The PDK used here is ASAP7 with modified .lib files: the timing, capacitance and power values were changed, while the .lef, .gds and wire RC files are unchanged. All results below are for the modified .lib, and differ from what the original PDK gives.

### config.mk
export PLATFORM = asap7
export DESIGN_NAME = fetch_pc_gen
export DESIGN_NICKNAME = d
export VERILOG_FILES = /design/src/rtl/fetch_pkg.sv /design/src/rtl/fetch_perf_cnt.sv /design/src/rtl/fetch_pc_gen.sv
export SDC_FILE = /design/constraint.sdc
export NUM_CORES = 1
export LEC_CHECK = 0
export BUFFER_PORTS_ARGS = -buffer_cell BUFx4_ASAP7_75t_R
export CAP_MARGIN = 15
export CORE_MARGIN = 1
export CORE_UTILIZATION = 35
export CORNER = TC
export DETAILED_ROUTE_END_ITERATION = 7
export GPL_ROUTABILITY_DRIVEN = 0
export HOLD_SLACK_MARGIN = 3.0
export PLACE_DENSITY = 0.65
export SLEW_MARGIN = 20
export SYNTH_ARGS = -nofsm -noshare
export SYNTH_HDL_FRONTEND = slang
export SYNTH_HIERARCHICAL = 1
export SYNTH_MINIMUM_KEEP_SIZE = 0
export SYNTH_SLANG_ARGS = --single-unit
export TC_NLDM_LIB_FILES = /design/modified/asap7sc7p5t_AO_RVT_TT_nldm_211120.lib /design/modified/asap7sc7p5t_INVBUF_RVT_TT_nldm_220122.lib /design/modified/asap7sc7p5t_OA_RVT_TT_nldm_211120.lib /design/modified/asap7sc7p5t_SIMPLE_RVT_TT_nldm_211120.lib /design/modified/asap7sc7p5t_SEQ_RVT_TT_nldm_220123.lib
### constraint.sdc
# times in ps, capacitances in fF
create_clock -name clk -period 300 [get_ports clk]
set_clock_uncertainty 20 [all_clocks]
set_input_delay 60 -clock clk [delete_from_list [all_inputs] [get_ports clk]]
set_output_delay 60 -clock clk [all_outputs]
set_load 2 [all_outputs]
### src/rtl/fetch_pkg.sv
// Shared types and constants for the fetch stage.
package fetch_pkg;

  typedef enum logic {
    S_BOOT = 1'b0,
    S_RUN  = 1'b1
  } state_e;

  localparam logic [31:0] INSN_BYTES = 32'd4;

  typedef struct packed {
    logic        valid;
    logic [31:0] pc;
    logic        pred_taken;
    logic [31:0] pred_target;
  } fetch_pkt_t;

  function automatic logic [31:0] align_pc(input logic [31:0] addr);
    return {addr[31:2], 2'b00};
  endfunction

endpackage

### src/rtl/fetch_perf_cnt.sv
// Bank of three saturating event counters: [0] fetch, [1] predicted-taken, [2] redirect.
module fetch_perf_cnt #(
  parameter int unsigned W = 32
) (
  input  logic         clk_i,
  input  logic         rst_i,
  input  logic [2:0]   inc_i,
  output logic [W-1:0] fetch_cnt_o,
  output logic [W-1:0] pred_cnt_o,
  output logic [W-1:0] redir_cnt_o
);

  logic [2:0][W-1:0] cnt_q;
  logic [2:0][W-1:0] cnt_d;

  // Increment each counter on its event, holding once it reaches all-ones.
  always_comb begin
    cnt_d = cnt_q;
    for (int i = 0; i < 3; i++) begin
      if (inc_i[i] && (cnt_q[i] != {W{1'b1}})) begin
        cnt_d[i] = cnt_q[i] + {{(W-1){1'b0}}, 1'b1};
      end else begin
        cnt_d[i] = cnt_q[i];
      end
    end
  end

  // Counter registers with synchronous reset.
  always_ff @(posedge clk_i) begin
    if (rst_i) begin
      cnt_q <= '0;
    end else begin
      cnt_q <= cnt_d;
    end
  end

  assign fetch_cnt_o = cnt_q[0];
  assign pred_cnt_o  = cnt_q[1];
  assign redir_cnt_o = cnt_q[2];

endmodule

### src/rtl/fetch_pc_gen.sv
// Fetch-stage next-PC generator with BTB-driven prediction, stall and redirect.
// Optional perf counters enabled by defining FETCH_PERF_CNT_EN.
module fetch_pc_gen
  import fetch_pkg::*;
#(
  parameter logic [31:0] RESET_PC = 32'h0000_0000,
  parameter int unsigned PERF_W   = 32
) (
  input  logic              clk,
  input  logic              rst,
  input  logic              stall,
  input  logic              redirect,
  input  logic [31:0]       redirect_pc,
  input  logic              btb_valid,
  input  logic              btb_taken,
  input  logic [31:0]       btb_target,
  output logic [31:0]       pc,
  output logic              fetch_valid,
  output logic              if_valid,
  output logic [31:0]       if_pc,
  output logic              if_pred_taken,
  output logic [31:0]       if_pred_target,
  output logic [PERF_W-1:0] perf_fetch_cnt,
  output logic [PERF_W-1:0] perf_pred_cnt,
  output logic [PERF_W-1:0] perf_redir_cnt
);

  state_e      state_q, state_d;
  logic [31:0] pc_q, pc_d;
  fetch_pkt_t  pkt_q, pkt_d;
  logic        fetch_valid_s;
  logic        pred_hit_s;

  assign fetch_valid_s = (state_q == S_RUN);
  assign pred_hit_s    = btb_valid & btb_taken;

  // Boot lasts exactly one cycle; afterwards only reset leaves S_RUN.
  always_comb begin
    state_d = state_q;
    case (state_q)
      S_BOOT:  state_d = S_RUN;
      S_RUN:   state_d = S_RUN;
      default: state_d = S_BOOT;
    endcase
  end

  // Next PC and packet: redirect beats stall, stall beats normal advance.
  always_comb begin
    pc_d  = pc_q;
    pkt_d = pkt_q;
    if (redirect) begin
      pc_d        = align_pc(redirect_pc);
      pkt_d.valid = 1'b0;
    end else if (stall) begin
      pc_d  = pc_q;
      pkt_d = pkt_q;
    end else begin
      pkt_d.valid       = fetch_valid_s;
      pkt_d.pc          = pc_q;
      pkt_d.pred_taken  = pred_hit_s;
      pkt_d.pred_target = btb_target;
      // The boot cycle issues no fetch, so the PC must not move yet.
      if (!fetch_valid_s) begin
        pc_d = pc_q;
      end else if (pred_hit_s) begin
        pc_d = align_pc(btb_target);
      end else begin
        pc_d = pc_q + INSN_BYTES;
      end
    end
  end

  // State, PC and packet registers.
  always_ff @(posedge clk) begin
    if (rst) begin
      state_q <= S_BOOT;
      pc_q    <= RESET_PC;
      pkt_q   <= '0;
    end else begin
      state_q <= state_d;
      pc_q    <= pc_d;
      pkt_q   <= pkt_d;
    end
  end

  assign pc             = pc_q;
  assign fetch_valid    = fetch_valid_s;
  assign if_valid       = pkt_q.valid;
  assign if_pc          = pkt_q.pc;
  assign if_pred_taken  = pkt_q.pred_taken;
  assign if_pred_target = pkt_q.pred_target;

`ifdef FETCH_PERF_CNT_EN
  logic       advance_s;
  logic [2:0] perf_inc_s;

  assign advance_s  = ~redirect & ~stall;
  assign perf_inc_s = {redirect,
                       advance_s & fetch_valid_s & pred_hit_s,
                       advance_s & fetch_valid_s};

  fetch_perf_cnt #(
    .W (PERF_W)
  ) u_perf (
    .clk_i       (clk),
    .rst_i       (rst),
    .inc_i       (perf_inc_s),
    .fetch_cnt_o (perf_fetch_cnt),
    .pred_cnt_o  (perf_pred_cnt),
    .redir_cnt_o (perf_redir_cnt)
  );
`else
  assign perf_fetch_cnt = '0;
  assign perf_pred_cnt  = '0;
  assign perf_redir_cnt = '0;
`endif

endmodule

### asap7_excerpts/config.mk
# Excerpt of asap7/config.mk
# A value set with ?= is a default, which the design's own settings replace.
export DONT_USE_CELLS          = *x1p*_ASAP7* *xp*_ASAP7*
export DONT_USE_CELLS          += SDF* ICG*
export PLACE_DENSITY ?= 0.60
export MIN_ROUTING_LAYER       ?= M2
export MIN_CLK_ROUTING_LAYER   ?= M4
export MAX_ROUTING_LAYER       ?= M7
### asap7_excerpts/tech.lef
# Excerpt of asap7/lef/asap7_tech_1x_201209.lef
LAYER M2
  TYPE ROUTING ;
  DIRECTION HORIZONTAL ;
  WIDTH 0.018 ;
  PITCH 0.045 0.036 ;
END M2
LAYER M3
  TYPE ROUTING ;
  DIRECTION VERTICAL ;
  PITCH 0.036 ;
  WIDTH 0.018 ;
END M3
LAYER M4
  TYPE ROUTING ;
  DIRECTION HORIZONTAL ;
  PITCH 0.048 ;
  WIDTH 0.024 ;
END M4
LAYER M5
  TYPE ROUTING ;
  DIRECTION VERTICAL ;
  PITCH 0.048 ;
  WIDTH 0.024 ;
END M5
LAYER M6
  TYPE ROUTING ;
  DIRECTION HORIZONTAL ;
  PITCH 0.064 ;
  WIDTH 0.032 ;
END M6
LAYER M7
  TYPE ROUTING ;
  DIRECTION VERTICAL ;
  PITCH 0.064 ;
  WIDTH 0.032 ;
  TYPE ROUTING ;
  DIRECTION VERTICAL ;
END M7
# Excerpt of asap7/lef/asap7sc7p5t_28_R_1x_220121a.lef
SITE asap7sc7p5t
  CLASS CORE ;
  SIZE 0.054 BY 0.270 ;
END asap7sc7p5t
### asap7_excerpts/setRC.tcl
# Excerpt of asap7/setRC.tcl
# kohm/um and fF/um, for estimates until the routed wires are extracted.
set_layer_rc -layer M2 -resistance 4.62311E-02 -capacitance 1.84542E-01
set_layer_rc -layer M3 -resistance 3.63251E-02 -capacitance 1.53955E-01
set_layer_rc -layer M4 -resistance 2.03083E-02 -capacitance 1.89434E-01
set_layer_rc -layer M5 -resistance 1.93005E-02 -capacitance 1.71593E-01
set_layer_rc -layer M6 -resistance 1.18619E-02 -capacitance 1.76146E-01
set_layer_rc -layer M7 -resistance 1.25311E-02 -capacitance 1.47030E-01
set_wire_rc -signal -resistance 3.23151E-02 -capacitance 1.73323E-01
set_wire_rc -clock -resistance 5.13971E-02 -capacitance 1.44549E-01
### asap7_excerpts/modified/cells.lib
/* modified .lib: these are not the original PDK's values */
/* Excerpt of the modified library that the flow read. Cells: for some kinds of gate, the type with
   the most instances after synthesis of run 1. Some cells of the worst setup path after synthesis
   of run 1 are included. Delay tables are given for some arcs of that path, cut to the rows and
   columns near its slews and loads. Where several tables fit an arc's edges, the slowest sets its
   delay; tables that set no delay on this path are left out. The other tables are samples, cut to
   their first index points. Units and nominal conditions, the same in each file, are given once.
   Other cells, attributes and tables are omitted. */
/* /design/modified/asap7sc7p5t_AO_RVT_TT_nldm_211120.lib (modified) */
library (asap7sc7p5t_AO_RVT_TT_nldm_211120) {
  delay_model : table_lookup;
  capacitive_load_unit (1,ff);
  leakage_power_unit : "1pW";
  time_unit : "1ps";
  voltage_unit : "1V";
  input_threshold_pct_fall : 50;
  input_threshold_pct_rise : 50;
  nom_voltage : 0.7;
  output_threshold_pct_fall : 50;
  output_threshold_pct_rise : 50;
  slew_lower_threshold_pct_fall : 10;
  slew_lower_threshold_pct_rise : 10;
  slew_upper_threshold_pct_fall : 90;
  slew_upper_threshold_pct_rise : 90;
  lu_table_template (delay_template_7x7_x1) {
    variable_1 : input_net_transition;
    variable_2 : total_output_net_capacitance;
  }
  cell (AO221x1_ASAP7_75t_R) {
    area : 0.1458;
    leakage_power () {
      value : 243.747;
    }
    pin (Y) {
      direction : output;
      function : "(A1 * A2) + (B1 * B2) + (C)";
      timing () {
        related_pin : "A1";
        timing_sense : positive_unate;
        timing_type : combinational;
        cell_rise (delay_template_7x7_x1) {
          index_1 ("5, 10");
          index_2 ("0.72, 1.44");
          values ( \
            "21.1653, 24.3109", \
            "22.3563, 25.499" \
          );
        }
      }
    }
    pin (A1) {
      direction : input;
      capacitance : 0.405843;
      rise_capacitance : 0.399832;
      fall_capacitance : 0.405843;
    }
    pin (A2) {
      direction : input;
      capacitance : 0.376341;
      rise_capacitance : 0.374437;
      fall_capacitance : 0.376341;
    }
    pin (B1) {
      direction : input;
      capacitance : 0.445339;
      rise_capacitance : 0.445175;
      fall_capacitance : 0.445339;
    }
    pin (B2) {
      direction : input;
      capacitance : 0.41706;
      rise_capacitance : 0.41706;
      fall_capacitance : 0.412288;
    }
    pin (C) {
      direction : input;
      capacitance : 0.414226;
      rise_capacitance : 0.408717;
      fall_capacitance : 0.414226;
    }
  }
}
/* /design/modified/asap7sc7p5t_INVBUF_RVT_TT_nldm_220122.lib (modified) */
library (asap7sc7p5t_INVBUF_RVT_TT_nldm_211120) {
  lu_table_template (delay_template_7x7_x1) {
    variable_1 : input_net_transition;
    variable_2 : total_output_net_capacitance;
  }
  power_lut_template (power_template_7x7_x1) {
    variable_1 : input_transition_time;
    variable_2 : total_output_net_capacitance;
  }
  cell (BUFx2_ASAP7_75t_R) {
    area : 0.0729;
    leakage_power () {
      value : 270.123;
    }
    pin (Y) {
      direction : output;
      function : "A";
      timing () {
        related_pin : "A";
        timing_sense : positive_unate;
        timing_type : combinational;
        cell_fall (delay_template_7x7_x1) {
          index_1 ("10, 20");
          index_2 ("1.44, 2.88");
          values ( \
            "14.5111, 16.7218", \
            "17.1607, 19.3098" \
          );
        }
      }
      internal_power () {
        related_pin : "A";
        rise_power (power_template_7x7_x1) {
          index_1 ("5, 10, 20");
          index_2 ("1.44, 2.88");
          values ( \
            "0.225931, 0.236735", \
            "0.221192, 0.2311", \
            "0.211329, 0.217654" \
          );
        }
      }
    }
    pin (A) {
      direction : input;
      capacitance : 0.523593;
      rise_capacitance : 0.523593;
      fall_capacitance : 0.523545;
    }
  }
  cell (INVx1_ASAP7_75t_R) {
    area : 0.04374;
    leakage_power () {
      value : 93.109;
    }
    pin (Y) {
      direction : output;
      function : "!A";
      timing () {
        related_pin : "A";
        timing_sense : negative_unate;
        timing_type : combinational;
        cell_rise (delay_template_7x7_x1) {
          index_1 ("5, 10");
          index_2 ("0.72, 1.44, 2.88");
          values ( \
            "4.00615, 5.70792, 9.03379", \
            "5.04563, 6.73722, 10.0415" \
          );
        }
      }
    }
    pin (A) {
      direction : input;
      capacitance : 0.52074;
      rise_capacitance : 0.52074;
      fall_capacitance : 0.520503;
    }
  }
}
/* /design/modified/asap7sc7p5t_OA_RVT_TT_nldm_211120.lib (modified) */
library (asap7sc7p5t_OA_RVT_TT_nldm_211120) {
  lu_table_template (delay_template_7x7_x1) {
    variable_1 : input_net_transition;
    variable_2 : total_output_net_capacitance;
  }
  power_lut_template (power_template_7x7_x1) {
    variable_1 : input_transition_time;
    variable_2 : total_output_net_capacitance;
  }
  cell (OA211x2_ASAP7_75t_R) {
    area : 0.11664;
    leakage_power () {
      value : 313.723;
    }
    pin (Y) {
      direction : output;
      function : "(A1 * B * C) + (A2 * B * C)";
      timing () {
        related_pin : "A2";
        timing_sense : positive_unate;
        timing_type : combinational;
        cell_fall (delay_template_7x7_x1) {
          index_1 ("10, 20, 40");
          index_2 ("1.44, 2.88");
          values ( \
            "33.2159, 37.2141", \
            "36.1514, 40.1452", \
            "42.8785, 46.8228" \
          );
        }
      }
      internal_power () {
        related_pin : "C";
        when : "(!A1 * A2 * B)";
        rise_power (power_template_7x7_x1) {
          index_1 ("5, 10, 20");
          index_2 ("1.44, 2.88");
          values ( \
            "0.262729, 0.271359", \
            "0.259978, 0.268802", \
            "0.258018, 0.266165" \
          );
        }
      }
    }
    pin (A1) {
      direction : input;
      capacitance : 0.400235;
      rise_capacitance : 0.396161;
      fall_capacitance : 0.400235;
    }
    pin (A2) {
      direction : input;
      capacitance : 0.423865;
      rise_capacitance : 0.423654;
      fall_capacitance : 0.423865;
    }
    pin (B) {
      direction : input;
      capacitance : 0.322926;
      rise_capacitance : 0.322926;
      fall_capacitance : 0.31779;
    }
    pin (C) {
      direction : input;
      capacitance : 0.331652;
      rise_capacitance : 0.331652;
      fall_capacitance : 0.324602;
    }
  }
}
/* /design/modified/asap7sc7p5t_SIMPLE_RVT_TT_nldm_211120.lib (modified) */
library (asap7sc7p5t_SIMPLE_RVT_TT_nldm_211120) {
  lu_table_template (delay_template_7x7_x1) {
    variable_1 : input_net_transition;
    variable_2 : total_output_net_capacitance;
  }
  cell (AND3x1_ASAP7_75t_R) {
    area : 0.08748;
    leakage_power () {
      value : 168.269;
    }
    pin (Y) {
      direction : output;
      function : "(A * B * C)";
      timing () {
        related_pin : "A";
        timing_sense : positive_unate;
        timing_type : combinational;
        cell_rise (delay_template_7x7_x1) {
          index_1 ("5, 10, 20");
          index_2 ("0.72, 1.44");
          values ( \
            "22.9984, 26.9699", \
            "24.359, 28.3801", \
            "27.3684, 31.2739" \
          );
        }
      }
    }
    pin (A) {
      direction : input;
      capacitance : 0.460009;
      rise_capacitance : 0.4595;
      fall_capacitance : 0.460009;
    }
    pin (B) {
      direction : input;
      capacitance : 0.431352;
      rise_capacitance : 0.431352;
      fall_capacitance : 0.422059;
    }
    pin (C) {
      direction : input;
      capacitance : 0.430786;
      rise_capacitance : 0.430786;
      fall_capacitance : 0.420636;
    }
  }
  cell (NAND2x1_ASAP7_75t_R) {
    area : 0.08748;
    leakage_power () {
      value : 141.415;
    }
    pin (Y) {
      direction : output;
      function : "(!A) + (!B)";
      timing () {
        related_pin : "A";
        timing_sense : negative_unate;
        timing_type : combinational;
        cell_rise (delay_template_7x7_x1) {
          index_1 ("5, 10");
          index_2 ("0.72, 1.44, 2.88");
          values ( \
            "6.64134, 8.53843, 12.2386", \
            "7.7392, 9.69856, 13.3864" \
          );
        }
      }
    }
    pin (A) {
      direction : input;
      capacitance : 0.782245;
      rise_capacitance : 0.782245;
      fall_capacitance : 0.753637;
    }
    pin (B) {
      direction : input;
      capacitance : 0.782361;
      rise_capacitance : 0.781186;
      fall_capacitance : 0.782361;
    }
  }
  cell (NOR2x1_ASAP7_75t_R) {
    area : 0.08748;
    leakage_power () {
      value : 163.305;
    }
    pin (Y) {
      direction : output;
      function : "(!A * !B)";
      timing () {
        related_pin : "A";
        timing_sense : negative_unate;
        timing_type : combinational;
        cell_rise (delay_template_7x7_x1) {
          index_1 ("5, 10, 20");
          index_2 ("0.72, 1.44, 2.88");
          values ( \
            "8.54645, 11.13, 16.2197", \
            "9.93105, 12.535, 17.6512", \
            "12.1294, 15.0269, 20.1705" \
          );
        }
      }
    }
    pin (A) {
      direction : input;
      capacitance : 0.781061;
      rise_capacitance : 0.75172;
      fall_capacitance : 0.781061;
    }
    pin (B) {
      direction : input;
      capacitance : 0.7934;
      rise_capacitance : 0.7934;
      fall_capacitance : 0.791474;
    }
  }
  cell (OR3x1_ASAP7_75t_R) {
    area : 0.08748;
    leakage_power () {
      value : 181.767;
    }
    pin (Y) {
      direction : output;
      function : "(A) + (B) + (C)";
      timing () {
        related_pin : "B";
        timing_sense : positive_unate;
        timing_type : combinational;
        cell_fall (delay_template_7x7_x1) {
          index_1 ("10, 20, 40, 80");
          index_2 ("1.44, 2.88");
          values ( \
            "32.1562, 38.094", \
            "34.5532, 40.4876", \
            "39.0772, 45.0603", \
            "46.0072, 52.2006" \
          );
        }
      }
    }
    pin (A) {
      direction : input;
      capacitance : 0.526443;
      rise_capacitance : 0.526443;
      fall_capacitance : 0.524577;
    }
    pin (B) {
      direction : input;
      capacitance : 0.492225;
      rise_capacitance : 0.482151;
      fall_capacitance : 0.492225;
    }
    pin (C) {
      direction : input;
      capacitance : 0.49248;
      rise_capacitance : 0.481466;
      fall_capacitance : 0.49248;
    }
  }
  cell (OR4x1_ASAP7_75t_R) {
    area : 0.10206;
    pin (Y) {
      direction : output;
      function : "(A) + (B) + (C) + (D)";
      timing () {
        related_pin : "C";
        timing_sense : positive_unate;
        timing_type : combinational;
        cell_fall (delay_template_7x7_x1) {
          index_1 ("10, 20, 40, 80");
          index_2 ("0.72, 1.44, 2.88, 5.76");
          values ( \
            "37.0221, 41.0928, 47.6996, 58.7343", \
            "39.0437, 43.1296, 49.7185, 60.7637", \
            "42.902, 46.9748, 53.553, 64.5761", \
            "48.9047, 53.1594, 59.9944, 71.2785" \
          );
        }
      }
    }
    pin (A) {
      direction : input;
      capacitance : 0.530596;
      rise_capacitance : 0.530596;
      fall_capacitance : 0.527323;
    }
    pin (B) {
      direction : input;
      capacitance : 0.491151;
      rise_capacitance : 0.481556;
      fall_capacitance : 0.491151;
    }
    pin (C) {
      direction : input;
      capacitance : 0.487522;
      rise_capacitance : 0.477956;
      fall_capacitance : 0.487522;
    }
    pin (D) {
      direction : input;
      capacitance : 0.504836;
      rise_capacitance : 0.493765;
      fall_capacitance : 0.504836;
    }
  }
  cell (TIELOx1_ASAP7_75t_R) {
    area : 0.04374;
    leakage_power () {
      value : 2.5165;
    }
    pin (L) {
      direction : output;
      function : "0";
    }
  }
  cell (XNOR2x1_ASAP7_75t_R) {
    area : 0.17496;
    pin (Y) {
      direction : output;
      function : "(A * B) + (!A * !B)";
      timing () {
        related_pin : "B";
        timing_sense : positive_unate;
        timing_type : combinational;
        when : "A";
        cell_fall (delay_template_7x7_x1) {
          index_1 ("10, 20, 40");
          index_2 ("0.72, 1.44, 2.88");
          values ( \
            "20.9019, 23.5405, 28.4006", \
            "24.7386, 27.3815, 32.2285", \
            "31.0604, 33.752, 38.6985" \
          );
        }
      }
    }
    pin (A) {
      direction : input;
      capacitance : 1.80828;
      rise_capacitance : 1.76877;
      fall_capacitance : 1.80828;
    }
    pin (B) {
      direction : input;
      capacitance : 1.80446;
      rise_capacitance : 1.79147;
      fall_capacitance : 1.80446;
    }
  }
  cell (XNOR2x2_ASAP7_75t_R) {
    area : 0.16038;
    leakage_power () {
      value : 432.863;
    }
    pin (Y) {
      direction : output;
      function : "(A * B) + (!A * !B)";
    }
    pin (A) {
      direction : input;
      capacitance : 1.15746;
      rise_capacitance : 1.15239;
      fall_capacitance : 1.15746;
    }
    pin (B) {
      direction : input;
      capacitance : 1.11901;
      rise_capacitance : 1.11901;
      fall_capacitance : 0.994566;
    }
  }
}
/* /design/modified/asap7sc7p5t_SEQ_RVT_TT_nldm_220123.lib (modified) */
library (asap7sc7p5t_SEQ_RVT_TT_nldm_220123) {
  lu_table_template (delay_template_7x7) {
    variable_1 : input_net_transition;
    variable_2 : total_output_net_capacitance;
  }
  power_lut_template (passive_power_template_7x1) {
    variable_1 : input_transition_time;
  }
  cell (DFFHQNx1_ASAP7_75t_R) {
    area : 0.2916;
    leakage_power () {
      value : 317.037;
    }
    pin (QN) {
      direction : output;
      function : "IQN";
      timing () {
        related_pin : "CLK";
        timing_sense : non_unate;
        timing_type : rising_edge;
        cell_fall (delay_template_7x7) {
          index_1 ("5, 10");
          index_2 ("2.88, 5.76");
          values ( \
            "44.2087, 53.5284", \
            "45.5123, 54.8324" \
          );
        }
      }
    }
    pin (CLK) {
      direction : input;
      capacitance : 0.384536;
      rise_capacitance : 0.384318;
      fall_capacitance : 0.384536;
      internal_power () {
        when : "(!D * !QN)";
        fall_power (passive_power_template_7x1) {
          index_1 ("5, 10, 20");
          values ( \
            "0.80911, 0.804271, 0.795953" \
          );
        }
      }
    }
    pin (D) {
      direction : input;
      capacitance : 0.452646;
      rise_capacitance : 0.452646;
      fall_capacitance : 0.450122;
    }
    ff (IQN,IQNN) {
      clocked_on : "CLK";
      next_state : "!D";
    }
  }
}
The following results are with the modified .lib, not the original.
======== The excerpt's cells in the synthesized netlist of run 1 ========
cells by type
  cell type         count  area (um2)
  BUFx2             210    15.309
  INVx1             103    4.505
  DFFHQNx1          99     28.868
  OA211x2           72     8.398
  OR3x1             51     4.461
  NAND2x1           39     3.412
  AND3x1            36     3.149
  AO221x1           25     3.645
  OR4x1             11     1.123
  XNOR2x2           7      1.123
  NOR2x1            7      0.612
  XNOR2x1           1      0.175
  TIELOx1           1      0.044
  other types (13)  82     8.996
  total             744    83.820

======== Slew, load and delay along the worst setup path after synthesis of run 1 ========
No wires, ideal clock.
start of the path
  path kind ............................... register -> register
  launch clock arrival .................... 0.0 ps
arc by arc
  cell type  pins       edge in and out  input slew (ps)  fanout  load capacitance (fF)  cell delay (ps)
  DFFHQNx1   CLK to QN  rise to fall     0.0              6       3.71                   45.6
  OR5x1      C to Y     fall to fall     30.1             4       1.88                   54.9
  OR4x1      C to Y     fall to fall     24.8             4       2.29                   47.9
  OR3x1      B to Y     fall to fall     24.9             2       2.23                   38.9
  XNOR2x1    B to Y     fall to fall     22.0             1       0.42                   24.3
  OA211x2    A2 to Y    fall to fall     12.1             1       0.52                   31.3
  BUFx2      A to Y     fall to fall     12.6             1       0.45                   13.7
end of the path
  arrival time ............................ 256.6 ps
  data required time ...................... 276.5 ps
  path slack .............................. 19.9 ps

The following results are with the modified .lib, not the original.
==> run summary, run 1 <==
The launch instance of the worst min-delay path was rst. The clock passes through at most 2 buffers. The cell row count was 57; the count of mapped cells out of synthesis was 744.

Along the worst path, the maximum fanout reaches 11. The run gives 0 as the number of max-slew violations in the final report. The layout overhead on the synthesized area is 17.5%, and the final number of setup-violating endpoints is 0.

The maximum number of pins on one net before global-route repair is 68, and the required time at the endpoint of the critical path is 322 ps. For the number of endpoints with negative hold slack in the final report, the log shows 0. After layout, the minimum clock period comes to 282 ps.

The slowest library cell on the worst path is OR4x1_ASAP7_75t_R. The tools report the post-layout total power as 1.06 mW. Traced cell by cell, the critical path runs through OR4x1, BUFx3, OR4x1, OR3x1, AND3x1, OA21x2.

Cells with a size suffix above 1 make up 40.0% of the layout. The power per standard cell area came out at 10700 nW/um^2. In the detailed route, the total length drawn on M3 is 865 um.

TritonCTS built the clock tree. The share of synthesized area occupied by flip-flops and latches came out at 34.4%. After synthesis, the share of flip-flops with an asynchronous set or reset is 0%. The startpoint identified for the worst register-to-register timing path is pc[4].

0 antenna diodes ended up in the layout. In this run the vertical extent of the chip is 17.5 um. The tools report the number of DRC violations after detailed-routing iteration 0 as 160. Measured along the x axis, the die boundary spans 17.5 um.

The leakage component of the power was 160 nW; the synthesized area per cell was 0.113 um^2. The logs give 305 ps for the data arrival at the endpoint of the critical path and 35.3% for the effective utilization at floorplan. The leftover overflow at the end of global routing is 0.

In this design, the stage delay of the slowest critical-path cell is 52 ps. After filler insertion, the fill cell instance count of the layout stands at 1240. The run gives 47 ps as the latest clock arrival within the worst-skew pair. The worst register-to-register path has a setup slack of 18 ps. The wire-length estimate of the detail-placed layout is 1.61 mm.

During placement, the flow inserted port buffers numbering 166. The number of antenna-violating nets in the routed design came out at 0. The run finished with clean final reports. The library cell appearing most often on the critical path was OR4x1_ASAP7_75t_R.

Leaving out fill and tap cells, the most frequent cell in the layout is BUFx4_ASAP7_75t_R. For this run, design rule violations remaining after detail routing come to 0. OpenSTA, run right after detailed placement, puts the worst setup slack at 24.8 ps. The clock-pin slew reported for the worst setup and hold paths after clock tree synthesis was 22 ps. The run gives 5827 as the number of global-route vias before repair.

For this run, the leading register cell type out of synthesis is DFFHQNx1_ASAP7_75t_R. In the final routing, the length of wire on M2 measures 766 um. The via count was 6262; the average wire length per cell after detail routing was 2.12 um. 265 I/O pins were placed.

The logs give 17.8 ps for the minimum setup slack in the final design and 0 ps for the aggregate negative setup slack. The number of buffers added by the clock tree synthesis step was 9; the distinct cell type count of the synthesized netlist was 26. Dividing the final minimum period by the clock period gives 94.1%. Headroom to the max-slew limit came out at 72.0%.

Worst hold-check path type: input port to flop. The logs give 3 for the CTS H-tree depth and 41.4% for the final core utilization. Reported max-cap violation count: 0.

The worst setup path is launched from a flop. Setup repair after global routing left no endpoint under its margin. The first detailed-routing pass ran for 6 iterations. The overall fraction of global-route tracks in use was 7.83%.

Maximum resistive drop on vdd: 2.59 mV. Sequential cell area: 28.9 um^2. The type of destination of the critical path was a flop. The beginning of the critical path was pc[4]. The library cells used most frequently in the layout, excluding fill and tap cells, are 175 x BUFx4_ASAP7_75t_R, 103 x INVx1_ASAP7_75t_R, 99 x DFFHQNx1_ASAP7_75t_R. The routed design has 2.03 mm of wire. The area of the multi-input gates was 35.1 um^2; the maximum achievable frequency was 3540 MHz. Final cell count without fillers: 961. In the detailed route, the total length drawn on M4 is 219 um.

The clock sink count was 99. In this run the cell area of the synthesized design comes to 83.8 um^2. The floorplan step defined a die boundary enclosing 305 um^2.

Vias per cell: 6.52. The slew at the pin closest to its max-slew limit was 89.5 ps. Once placement completed, the tool counted placed cells totaling 944.

By startpoint and endpoint, the worst setup path is classified as flop to flop. In the final design database the tool counted 912 nets. The clock tree root driver cell is BUFx4_ASAP7_75t_R. The synthesized flop and latch total is 99. The wire length of the first global-routing pass came out at 3.00 mm. The core region area is 238 um^2, and the count of yosys warnings during synthesis is 32.
## final cells by class
| class | instances | area share (%) |
|---|---|---|
| multi-input cells | 331 | 35.6 |
| flip-flops and latches | 99 | 29.3 |
| repair buffers | 202 | 20.6 |
| inverters | 103 | 4.57 |
| tie cells | 96 | 4.26 |
| well taps | 114 | 3.38 |
| clock inverters | 7 | 1.35 |
| clock buffers | 9 | 0.933 |
## registers in the layout, summed over array words and instances (netlist names)
register        cells
if_pc              32
if_pred_target     32
pc                 32
fetch_valid         1
if_pred_taken       1
if_valid            1
## metal layers
metal | part of all wire (%) | GRT usage [%]
M6 | 0 | 0
M4 | 11 | 3.53
M2 | 38 | 16.9
M5 | 9.0 | 4.60
M3 | 43 | 13.8
M7 | 0 | 0
## Yosys cell counts (all sizes together), types with 11 or more instances
cell type / count / area [um^2]
OA21: 21 / 2.14
INV: 103 / 4.51
DFFHQN: 99 / 28.9
OAI21: 14 / 1.63
AO221: 25 / 3.65
OA211: 72 / 8.40
OR3: 51 / 4.46
AND3: 36 / 3.15
BUF: 210 / 15.3
OR4: 11 / 1.12
AO21: 11 / 0.962
NAND2: 39 / 3.41
## stage by stage
step | instance area, um^2 | hold slack [ps]
floorplan | 88.0 | 21.6
finish | 98.5 | 15.0
global placement | 96.2 | 23.4
global route | 98.5 | 11.0
detailed placement | 96.2 | 24.2
CTS | 98.5 | 13.1
## path summary, 6_finish.rpt
check,depth (start not counted),end
hold reg to reg,1,pc[1]
setup / recovery,6,pc[22]
hold / removal,3,pc[27]
setup reg to reg,6,pc[22]
## critical path: cells and delay by family (launching register included)
family / cells / cell delay [ps]
simple gates: 4 / 160
flops: 1 / 48
compound gates: 1 / 23
buf+inv: 1 / 25
## where the power goes
part           switching [mW]  leakage (nW)  internal [mW]  total [mW]
registers             0.00938          30.7          0.588       0.597
clock network           0.129          3.69         0.0840       0.213
logic                  0.0999           126          0.147       0.247
total                   0.238           160          0.819        1.06
## cells by family after synthesis
kind of cell | synth area share (%)
compound gates | 22.7
xor+xnor | 1.55
buf+inv | 23.6
flops | 34.4
other cells | 0.0522
simple gates | 17.6
## timing repair
item / CTS / global route
endpoints found under the hold margin: 2 / 0
gates resized for setup: 0 / 0
setup buffers: 0 / 0
hold buffers: 1 / 0
(Power assumes the default switching activity.)
==> inputs of run 2 (changes only) <==
--- a/config.mk
+++ b/config.mk
@@ -11,9 +11,7 @@
 export CORE_UTILIZATION = 35
 export CORNER = TC
 export DETAILED_ROUTE_END_ITERATION = 7
-export GPL_ROUTABILITY_DRIVEN = 0
 export HOLD_SLACK_MARGIN = 3.0
-export PLACE_DENSITY = 0.65
 export SLEW_MARGIN = 20
 export SYNTH_ARGS = -nofsm -noshare
 export SYNTH_HDL_FRONTEND = slang
==> constraint.sdc (replaced) <==
# times in ps, capacitances in fF
create_clock -name clk -period 340 [get_ports clk]
set_clock_uncertainty 20 [all_clocks]
set_input_delay 68 -clock clk [delete_from_list [all_inputs] [get_ports clk]]
set_output_delay 68 -clock clk [all_outputs]
set_load 2 [all_outputs]
The following results are with the modified .lib, not the original.
==> run 2 against run 1 <==
Clock power decreased by 13%. Register-to-register slack improved by 20 ps. Wire length increased by 1.7%. Critical path type unchanged.
==> run summary, run 2 (synthesis results as in run 1) <==
The most common cell after layout, fill and taps aside is BUFx4_ASAP7_75t_R (unchanged). The tools report the launch instance of the worst min-delay path as rst (unchanged). Clock tree root driver cell: BUFx4_ASAP7_75t_R (unchanged). The run gives 37.8 ps (was 17.8 ps) as the minimum setup slack in the final design. Cells along the critical path: OR5x1, OR4x1, OR3x1, XNOR2x1, OA211x2 (was OR4x1, BUFx3, OR4x1, OR3x1, AND3x1, OA21x2). The worst hold-check path type was input port to flop (unchanged).

The tools report the source of the worst register-to-register timing path as pc[12] (was pc[4]). The average wire length per cell after detail routing came out at 2.21 um (was 2.12 um). Number of global-route vias before repair: 5733 (was 5827). The M3 demand-to-capacity share in global routing is 13.7% (was 13.8%).

For the net total in the final layout, the log shows 887 (was 912). The layout overhead on the synthesized area is 14.6% (was 17.5%), and the leftover overflow at the end of global routing is 0 (unchanged). The cell count of the worst hold path works out to 2 (was 3). Tightest hold margin: 12.5 ps (was 15.0 ps). The run finished with clean final reports. The setup slack of the most critical reg-to-reg path is 38 ps (was 18 ps). The sequential share of power is 57.6% (was 56.5%), and the floorplan die area is 305 um^2 (unchanged).

The via count came out at 6119 (was 6262). The number of max-slew violations in the final report was 0 (unchanged); the core region area was 238 um^2 (unchanged). The maximum achievable frequency is 3310 MHz (was 3540 MHz).

The sum of net half-perimeters after detailed placement is 1.59 mm (was 1.61 mm), and the data arrival at the endpoint of the critical path is 324 ps (was 305 ps). The run gives 35.3% (unchanged) as the effective utilization at floorplan. The peak fanout along the critical path was 6 (was 11).

Longest individual stage delay on the worst path: 60 ps (was 52 ps). The die outline height was 17.5 um (unchanged); the worst slack at placement was 42.2 ps (was 24.8 ps). The slowest library cell on the worst path was OR4x1_ASAP7_75t_R (unchanged). The capture endpoint of the worst hold path was pc[25] (was pc[27]). The tools report the reported max-cap violation count as 0 (unchanged). The layout filler cell count is 1226 (was 1240). The logic depth of the worst register-to-register path was 5 (was 6). The CTS H-tree depth came out at 3 (unchanged).

The launching element type of the critical path was a flop (unchanged). TritonCTS built the clock tree. Final cycle utilization of the critical path: 88.9% (was 94.1%). Setup repair after global routing left no endpoint under its margin.

The run gives 3.10 mm (was 3.00 mm) as the wire length of the first global-routing pass. The critical register-to-register path endpoint was pc[31] (was pc[22]). The logs give 2.02 mV (was 2.59 mV) for the maximum resistive drop on vdd and 8.04% (was 7.83%) for the overall fraction of global-route tracks in use. The number of setup buffers added after CTS was 0 (unchanged); the clock-pin slew reported for the worst setup and hold paths after clock tree synthesis was 21 ps (was 22 ps). The count of buffers from port buffering is 166 (unchanged).

The tools report the count of cells resized by post-cts repair as 0 (unchanged). For the aggregate negative setup slack, the log shows 0 ps (unchanged). The run gives 22.2% (was 23.4%) as the proportion of power drawn by combinational gates. For the number of buffers added by the clock tree synthesis step, the log shows 9 (unchanged). The final core utilization came out at 40.4% (was 41.4%). Maximum buffer depth of the clock tree: 2 (unchanged).

Final number of setup-violating endpoints: 0 (unchanged). The number of iterations in the first detailed-routing pass is 4 (was 6), and the share of post-route cells with drive strength above 1 is 38.1% (was 40.0%). The diode insertion count for antenna repair was 0 (unchanged); the x dimension of the die was 17.5 um (unchanged). The clock sink count was 99 (unchanged).

The power per standard cell area is 9620 nW/um^2 (was 10700 nW/um^2). For the number of endpoints with negative hold slack in the final report, the log shows 0 (unchanged). For the required time at the endpoint of the critical path, the log shows 362 ps (was 322 ps). Category of the critical setup timing path: flop to flop (unchanged).

The clock period minus final worst setup slack was 302 ps (was 282 ps); the number of buffers added to fix hold violations after cts was 0 (was 1). The switching power as a share of total power was 22.6% (was 22.5%); the leakage component of the power was 154 nW (was 160 nW). Global-route track usage on M2: 18.3% (was 16.9%). Commonest cells after routing, fill and taps aside: 175 x BUFx4_ASAP7_75t_R, 104 x INVx1_ASAP7_75t_R, 99 x DFFHQNx1_ASAP7_75t_R (was 175 x BUFx4_ASAP7_75t_R, 103 x INVx1_ASAP7_75t_R, 99 x DFFHQNx1_ASAP7_75t_R). The clock group share of total power was 20.2% (was 20.1%); the vias per cell was 6.54 (was 6.52).

Number of remaining DRC errors: 0 (unchanged). Final weighted congestion of routability-driven global placement: 0.558. The most utilized layer in the global route result is M2 (unchanged). The run gives 3.49% (was 3.53%) as the M4 usage. The wire length after detailed routing came out at 2.07 mm (was 2.03 mm). The number of DRC violations after detailed-routing iteration 0 is 149 (was 160). The latest clock arrival within the worst-skew pair was 47 ps (about the same); the number of placed I/O pins was 265 (unchanged). The slew at the pin closest to its max-slew limit came out at 94.7 ps (was 89.5 ps). The type of destination of the critical path is a flop (unchanged).

The internal cell power was 0.715 mW (was 0.819 mW); the worst slew margin relative to its limit was 70.4% (was 72.0%). The post-layout total power was 0.924 mW (was 1.06 mW). The switching power summed over all nets is 0.209 mW (was 0.238 mW). The number of antenna-violating nets in the routed design was 0 (unchanged); the maximum number of pins on one net before global-route repair was 53 (was 68). For the cell row count, the log shows 57 (unchanged).
==> run 2: area by class of cell <==
type,count,area [um^2],area share (%)
inverters,103,4.51,4.69
multi-input cells,331,35.1,36.5
well taps,114,3.32,3.46
repair buffers,177,18.3,19.1
clock buffers,9,0.919,0.956
flip-flops and latches,99,28.9,30.0
tie cells,96,4.20,4.37
clock inverters,7,0.860,0.895
==> run 2: worst max-delay path, delay by kind of cell (launching register included) <==
family          cells  cell delay (ps)
compound gates      1               32
xor+xnor            1               26
flops               1               52
simple gates        3              165
==> run 2: metal layers <==
layer  wire [um]  share of wire [%]
M3           872                 42
M5           179                8.7
M4           217                 10
M6             0                  0
M2           800                 39
M7             0                  0
==> run 2: how the worst max path moves through the flow <==
stage                start      to  slack, ps  cells past startpoint
global placement    pc[12]  pc[31]         44                      5
global route        pc[12]  pc[31]         30                      5
finish              pc[12]  pc[31]         38                      5
detailed placement  pc[12]  pc[31]         42                      5
CTS                 pc[12]  pc[31]         38                      5
floorplan           pc[12]  pc[31]         60                      6
==> run 2: power by group through the flow <==
stage               Clock [mW]  Sequential (mW)  Combinational, mW
floorplan                    0            0.549              0.166
global placement             0            0.551              0.205
detailed placement           0            0.551              0.205
CTS                      0.190            0.532              0.206
global route             0.200            0.533              0.215
finish                   0.186            0.532              0.205
==> run 2: through the flow <==
| step | cells | area [um^2] |
|---|---|---|
| 2_1_floorplan | 839 | 88.0 |
| 3_3_place_gp | 920 | 94.3 |
| 3_5_place_dp | 920 | 94.3 |
| 4_1_cts | 936 | 96.1 |
| 5_1_grt | 936 | 96.1 |
| 6_report | 936 | 96.1 |
==> inputs of run 3 (changes only) <==
--- a/config.mk
+++ b/config.mk
@@ -5,12 +5,12 @@
 export SDC_FILE = /design/constraint.sdc
 export NUM_CORES = 1
 export LEC_CHECK = 0
-export BUFFER_PORTS_ARGS = -buffer_cell BUFx4_ASAP7_75t_R
 export CAP_MARGIN = 15
 export CORE_MARGIN = 1
 export CORE_UTILIZATION = 35
 export CORNER = TC
 export DETAILED_ROUTE_END_ITERATION = 7
+export DONT_BUFFER_PORTS = 1
 export HOLD_SLACK_MARGIN = 3.0
 export SLEW_MARGIN = 20
 export SYNTH_ARGS = -nofsm -noshare
The following results are with the modified .lib, not the original.
==> run 3 against run 2 <==
First-iteration DRC count up 21%. Critical endpoint is now pc[29]. Final cell count shrank 18%. Sequential share of layout area increased by 6.1 points. Largest cell class unchanged. Count of clock-buffer cells in the layout is 2 higher. Global-route usage decreased by 0.55 points.
==> run summary, run 3 (synthesis results as in run 1) <==
The power per standard cell area works out to 11200 nW/um^2 (was 9620 nW/um^2). The worst hold-check path type was input port to flop (unchanged). Commonest cells after routing, fill and taps aside: 103 x INVx1_ASAP7_75t_R, 99 x DFFHQNx1_ASAP7_75t_R, 96 x TIELOx1_ASAP7_75t_R (was 175 x BUFx4_ASAP7_75t_R, 104 x INVx1_ASAP7_75t_R, 99 x DFFHQNx1_ASAP7_75t_R). For the number of global-route vias before repair, the log shows 4862 (was 5733). The most common cell after layout, fill and taps aside is INVx1_ASAP7_75t_R (was BUFx4_ASAP7_75t_R).

The post-route M2 wirelength was 732 um (was 800 um). The die outline height is 17.5 um (unchanged). The cell family with the largest share of critical-path delay is simple AND/OR/NAND/NOR gates (unchanged). Maximum achievable frequency: 3380 MHz (was 3310 MHz).

The count of buffers from port buffering came out at 0 (was 166). Cells along the critical path: OR5x1, OR4x1, BUFx3, NOR2x1, AND5x1, OA31x2 (was OR5x1, OR4x1, OR3x1, XNOR2x1, OA211x2). The effective utilization at floorplan was 35.3% (unchanged). Launching element type of the critical path: a flop (unchanged).

The data arrival at the endpoint of the critical path came out at 313 ps (was 324 ps). The type of destination of the critical path was a flop (unchanged). The aggregate negative setup slack is 0 ps (unchanged).

The logs give 33.6% (was 40.4%) for the final core utilization and 357 ps (was 362 ps) for the required time at the endpoint of the critical path. The reported max-cap violation count was 0 (unchanged); the combined buffer and inverter count along the critical path was 1 (was 0). The slew at the pin closest to its max-slew limit was 105 ps (was 94.7 ps).

The CTS H-tree depth was 3 (unchanged); the peak fanout along the critical path was 12 (was 6). The number of buffers added by the clock tree synthesis step is 9 (unchanged), and the maximum resistive drop on vdd is 2.93 mV (was 2.02 mV). For the number of max-slew violations in the final report, the log shows 0 (unchanged). For the number of setup buffers added after CTS, the log shows 0 (unchanged). Leakage component of the power: 105 nW (was 154 nW).

The maximum buffer depth of the clock tree was 2 (unchanged). The tools report the number of endpoints with negative hold slack in the final report as 0 (unchanged). The number of placed I/O pins was 265 (unchanged); the wire length on M4 was 242 um (was 217 um). The overall fraction of global-route tracks in use is 7.49% (was 8.04%), and the worst slew margin relative to its limit is 67.2% (was 70.4%). Cell row count: 57 (unchanged). The category of the critical setup timing path is flop to flop (unchanged). The net total in the final layout was 722 (was 887); the x dimension of the die was 17.5 um (unchanged). Setup repair after global routing left no endpoint under its margin.

The latest clock arrival within the worst-skew pair is 48 ps (was 47 ps). The clock sink count came out at 99 (unchanged). The average wire length per cell after detail routing was 2.57 um (was 2.21 um); the number of antenna-violating nets in the routed design was 0 (unchanged). The final weighted congestion of routability-driven global placement came out at 0.571 (was 0.558).

The M3 wire length was 769 um (was 872 um). The share of post-route cells with drive strength above 1 was 22.7% (was 38.1%). The layout overhead on the synthesized area was -4.80% (was 14.6%). The clock-pin slew reported for the worst setup and hold paths after clock tree synthesis is 23 ps (was 21 ps). Slowest library cell on the worst path: OR5x1_ASAP7_75t_R (was OR4x1_ASAP7_75t_R). The run gives 1187 (was 1226) as the layout filler cell count. For the count of cells resized by post-cts repair, the log shows 0 (unchanged).

The final number of setup-violating endpoints is 0 (unchanged), and the leftover overflow at the end of global routing is 0 (unchanged). The sum of net half-perimeters after detailed placement came out at 1.52 mm (was 1.59 mm). Wire length of the first global-routing pass: 2.78 mm (was 3.10 mm). The maximum number of pins on one net before global-route repair is 69 (was 53). The number of buffers added to fix hold violations after cts came out at 1 (was 0). The clock period minus final worst setup slack works out to 296 ps (was 302 ps).

The diode insertion count for antenna repair came out at 0 (unchanged). The core region area is 238 um^2 (unchanged), and the via count is 5509 (was 6119). The vias per cell was 7.15 (was 6.54); the wire length after detailed routing was 1.98 mm (was 2.07 mm). For the number of remaining DRC errors, the log shows 0 (unchanged).

The tools report the clock tree root driver cell as BUFx4_ASAP7_75t_R (unchanged). TritonCTS built the clock tree. The logs give 4 (unchanged) for the number of iterations in the first detailed-routing pass and 305 um^2 (unchanged) for the floorplan die area. The run finished with clean final reports. The number of DRC violations after detailed-routing iteration 0 is 180 (was 149). The final cycle utilization of the critical path is 86.9% (was 88.9%).

The longest individual stage delay on the worst path works out to 59 ps (was 60 ps).
-- run 3: final cells by class --
class                           instances  area (um^2)  share of cell area (%)
Timing Repair Buffer                   12         1.14                    1.43
Multi-Input combinational cell        331         35.1                    44.0
Clock buffer                           11         1.50                    1.88
Clock inverter                          5         1.17                    1.46
Tap cell                              114         3.32                    4.17
Inverter                              103         4.51                    5.65
Sequential cell                        99         28.9                    36.2
Tie cell                               96         4.20                    5.26
-- run 3: path summary, 6_finish.rpt --
check,from,to,slack [ps],cells past startpoint
max,pc[12],pc[29],44,6
min,rst,pc[27],16,3
max reg2reg,pc[12],pc[29],44,6
min reg2reg,pc[0],pc[0],24,1
-- run 3: layer usage --
layer | vias to the layer above | global-route usage [%] | share of wire [%]
M5 | 0 | 5.47 | 12
M1 | 2054 | - | -
M2 | 2810 | 15.9 | 37
M4 | 200 | 4.15 | 12
M3 | 445 | 12.0 | 39
M7 | - | 0 | 0
M6 | 0 | 0 | 0
-- run 3: through the flow --
step	area (um^2)	std cells	setup WS [ps]	hold slack, ps	power (mW)
6_report	79.8	771	44.4	16.0	0.895
5_1_grt	79.8	771	40.3	13.3	0.916
3_3_place_gp	77.0	753	44.9	23.8	0.677
3_5_place_dp	77.0	753	44.6	24.0	0.678
2_1_floorplan	88.0	839	59.9	21.6	0.714
4_1_cts	79.7	770	45.9	4.29	0.900
-- run 3: worst register-to-register path: stages, from the launching register on --
cell and delay [ps]:
DFFHQNx1_ASAP7_75t_R 52, OR5x1_ASAP7_75t_R 59, OR4x1_ASAP7_75t_R 45, BUFx3_ASAP7_75t_R 23
NOR2x1_ASAP7_75t_R 15, AND5x1_ASAP7_75t_R 45, OA31x2_ASAP7_75t_R 27
-- run 3: where the power goes --
group,leakage (nW),switching [mW],total [mW],internal (mW)
registers,30.7,0.0132,0.532,0.518
logic,68.8,0.0669,0.128,0.0606
clock network,5.19,0.116,0.236,0.120
total,105,0.196,0.895,0.699
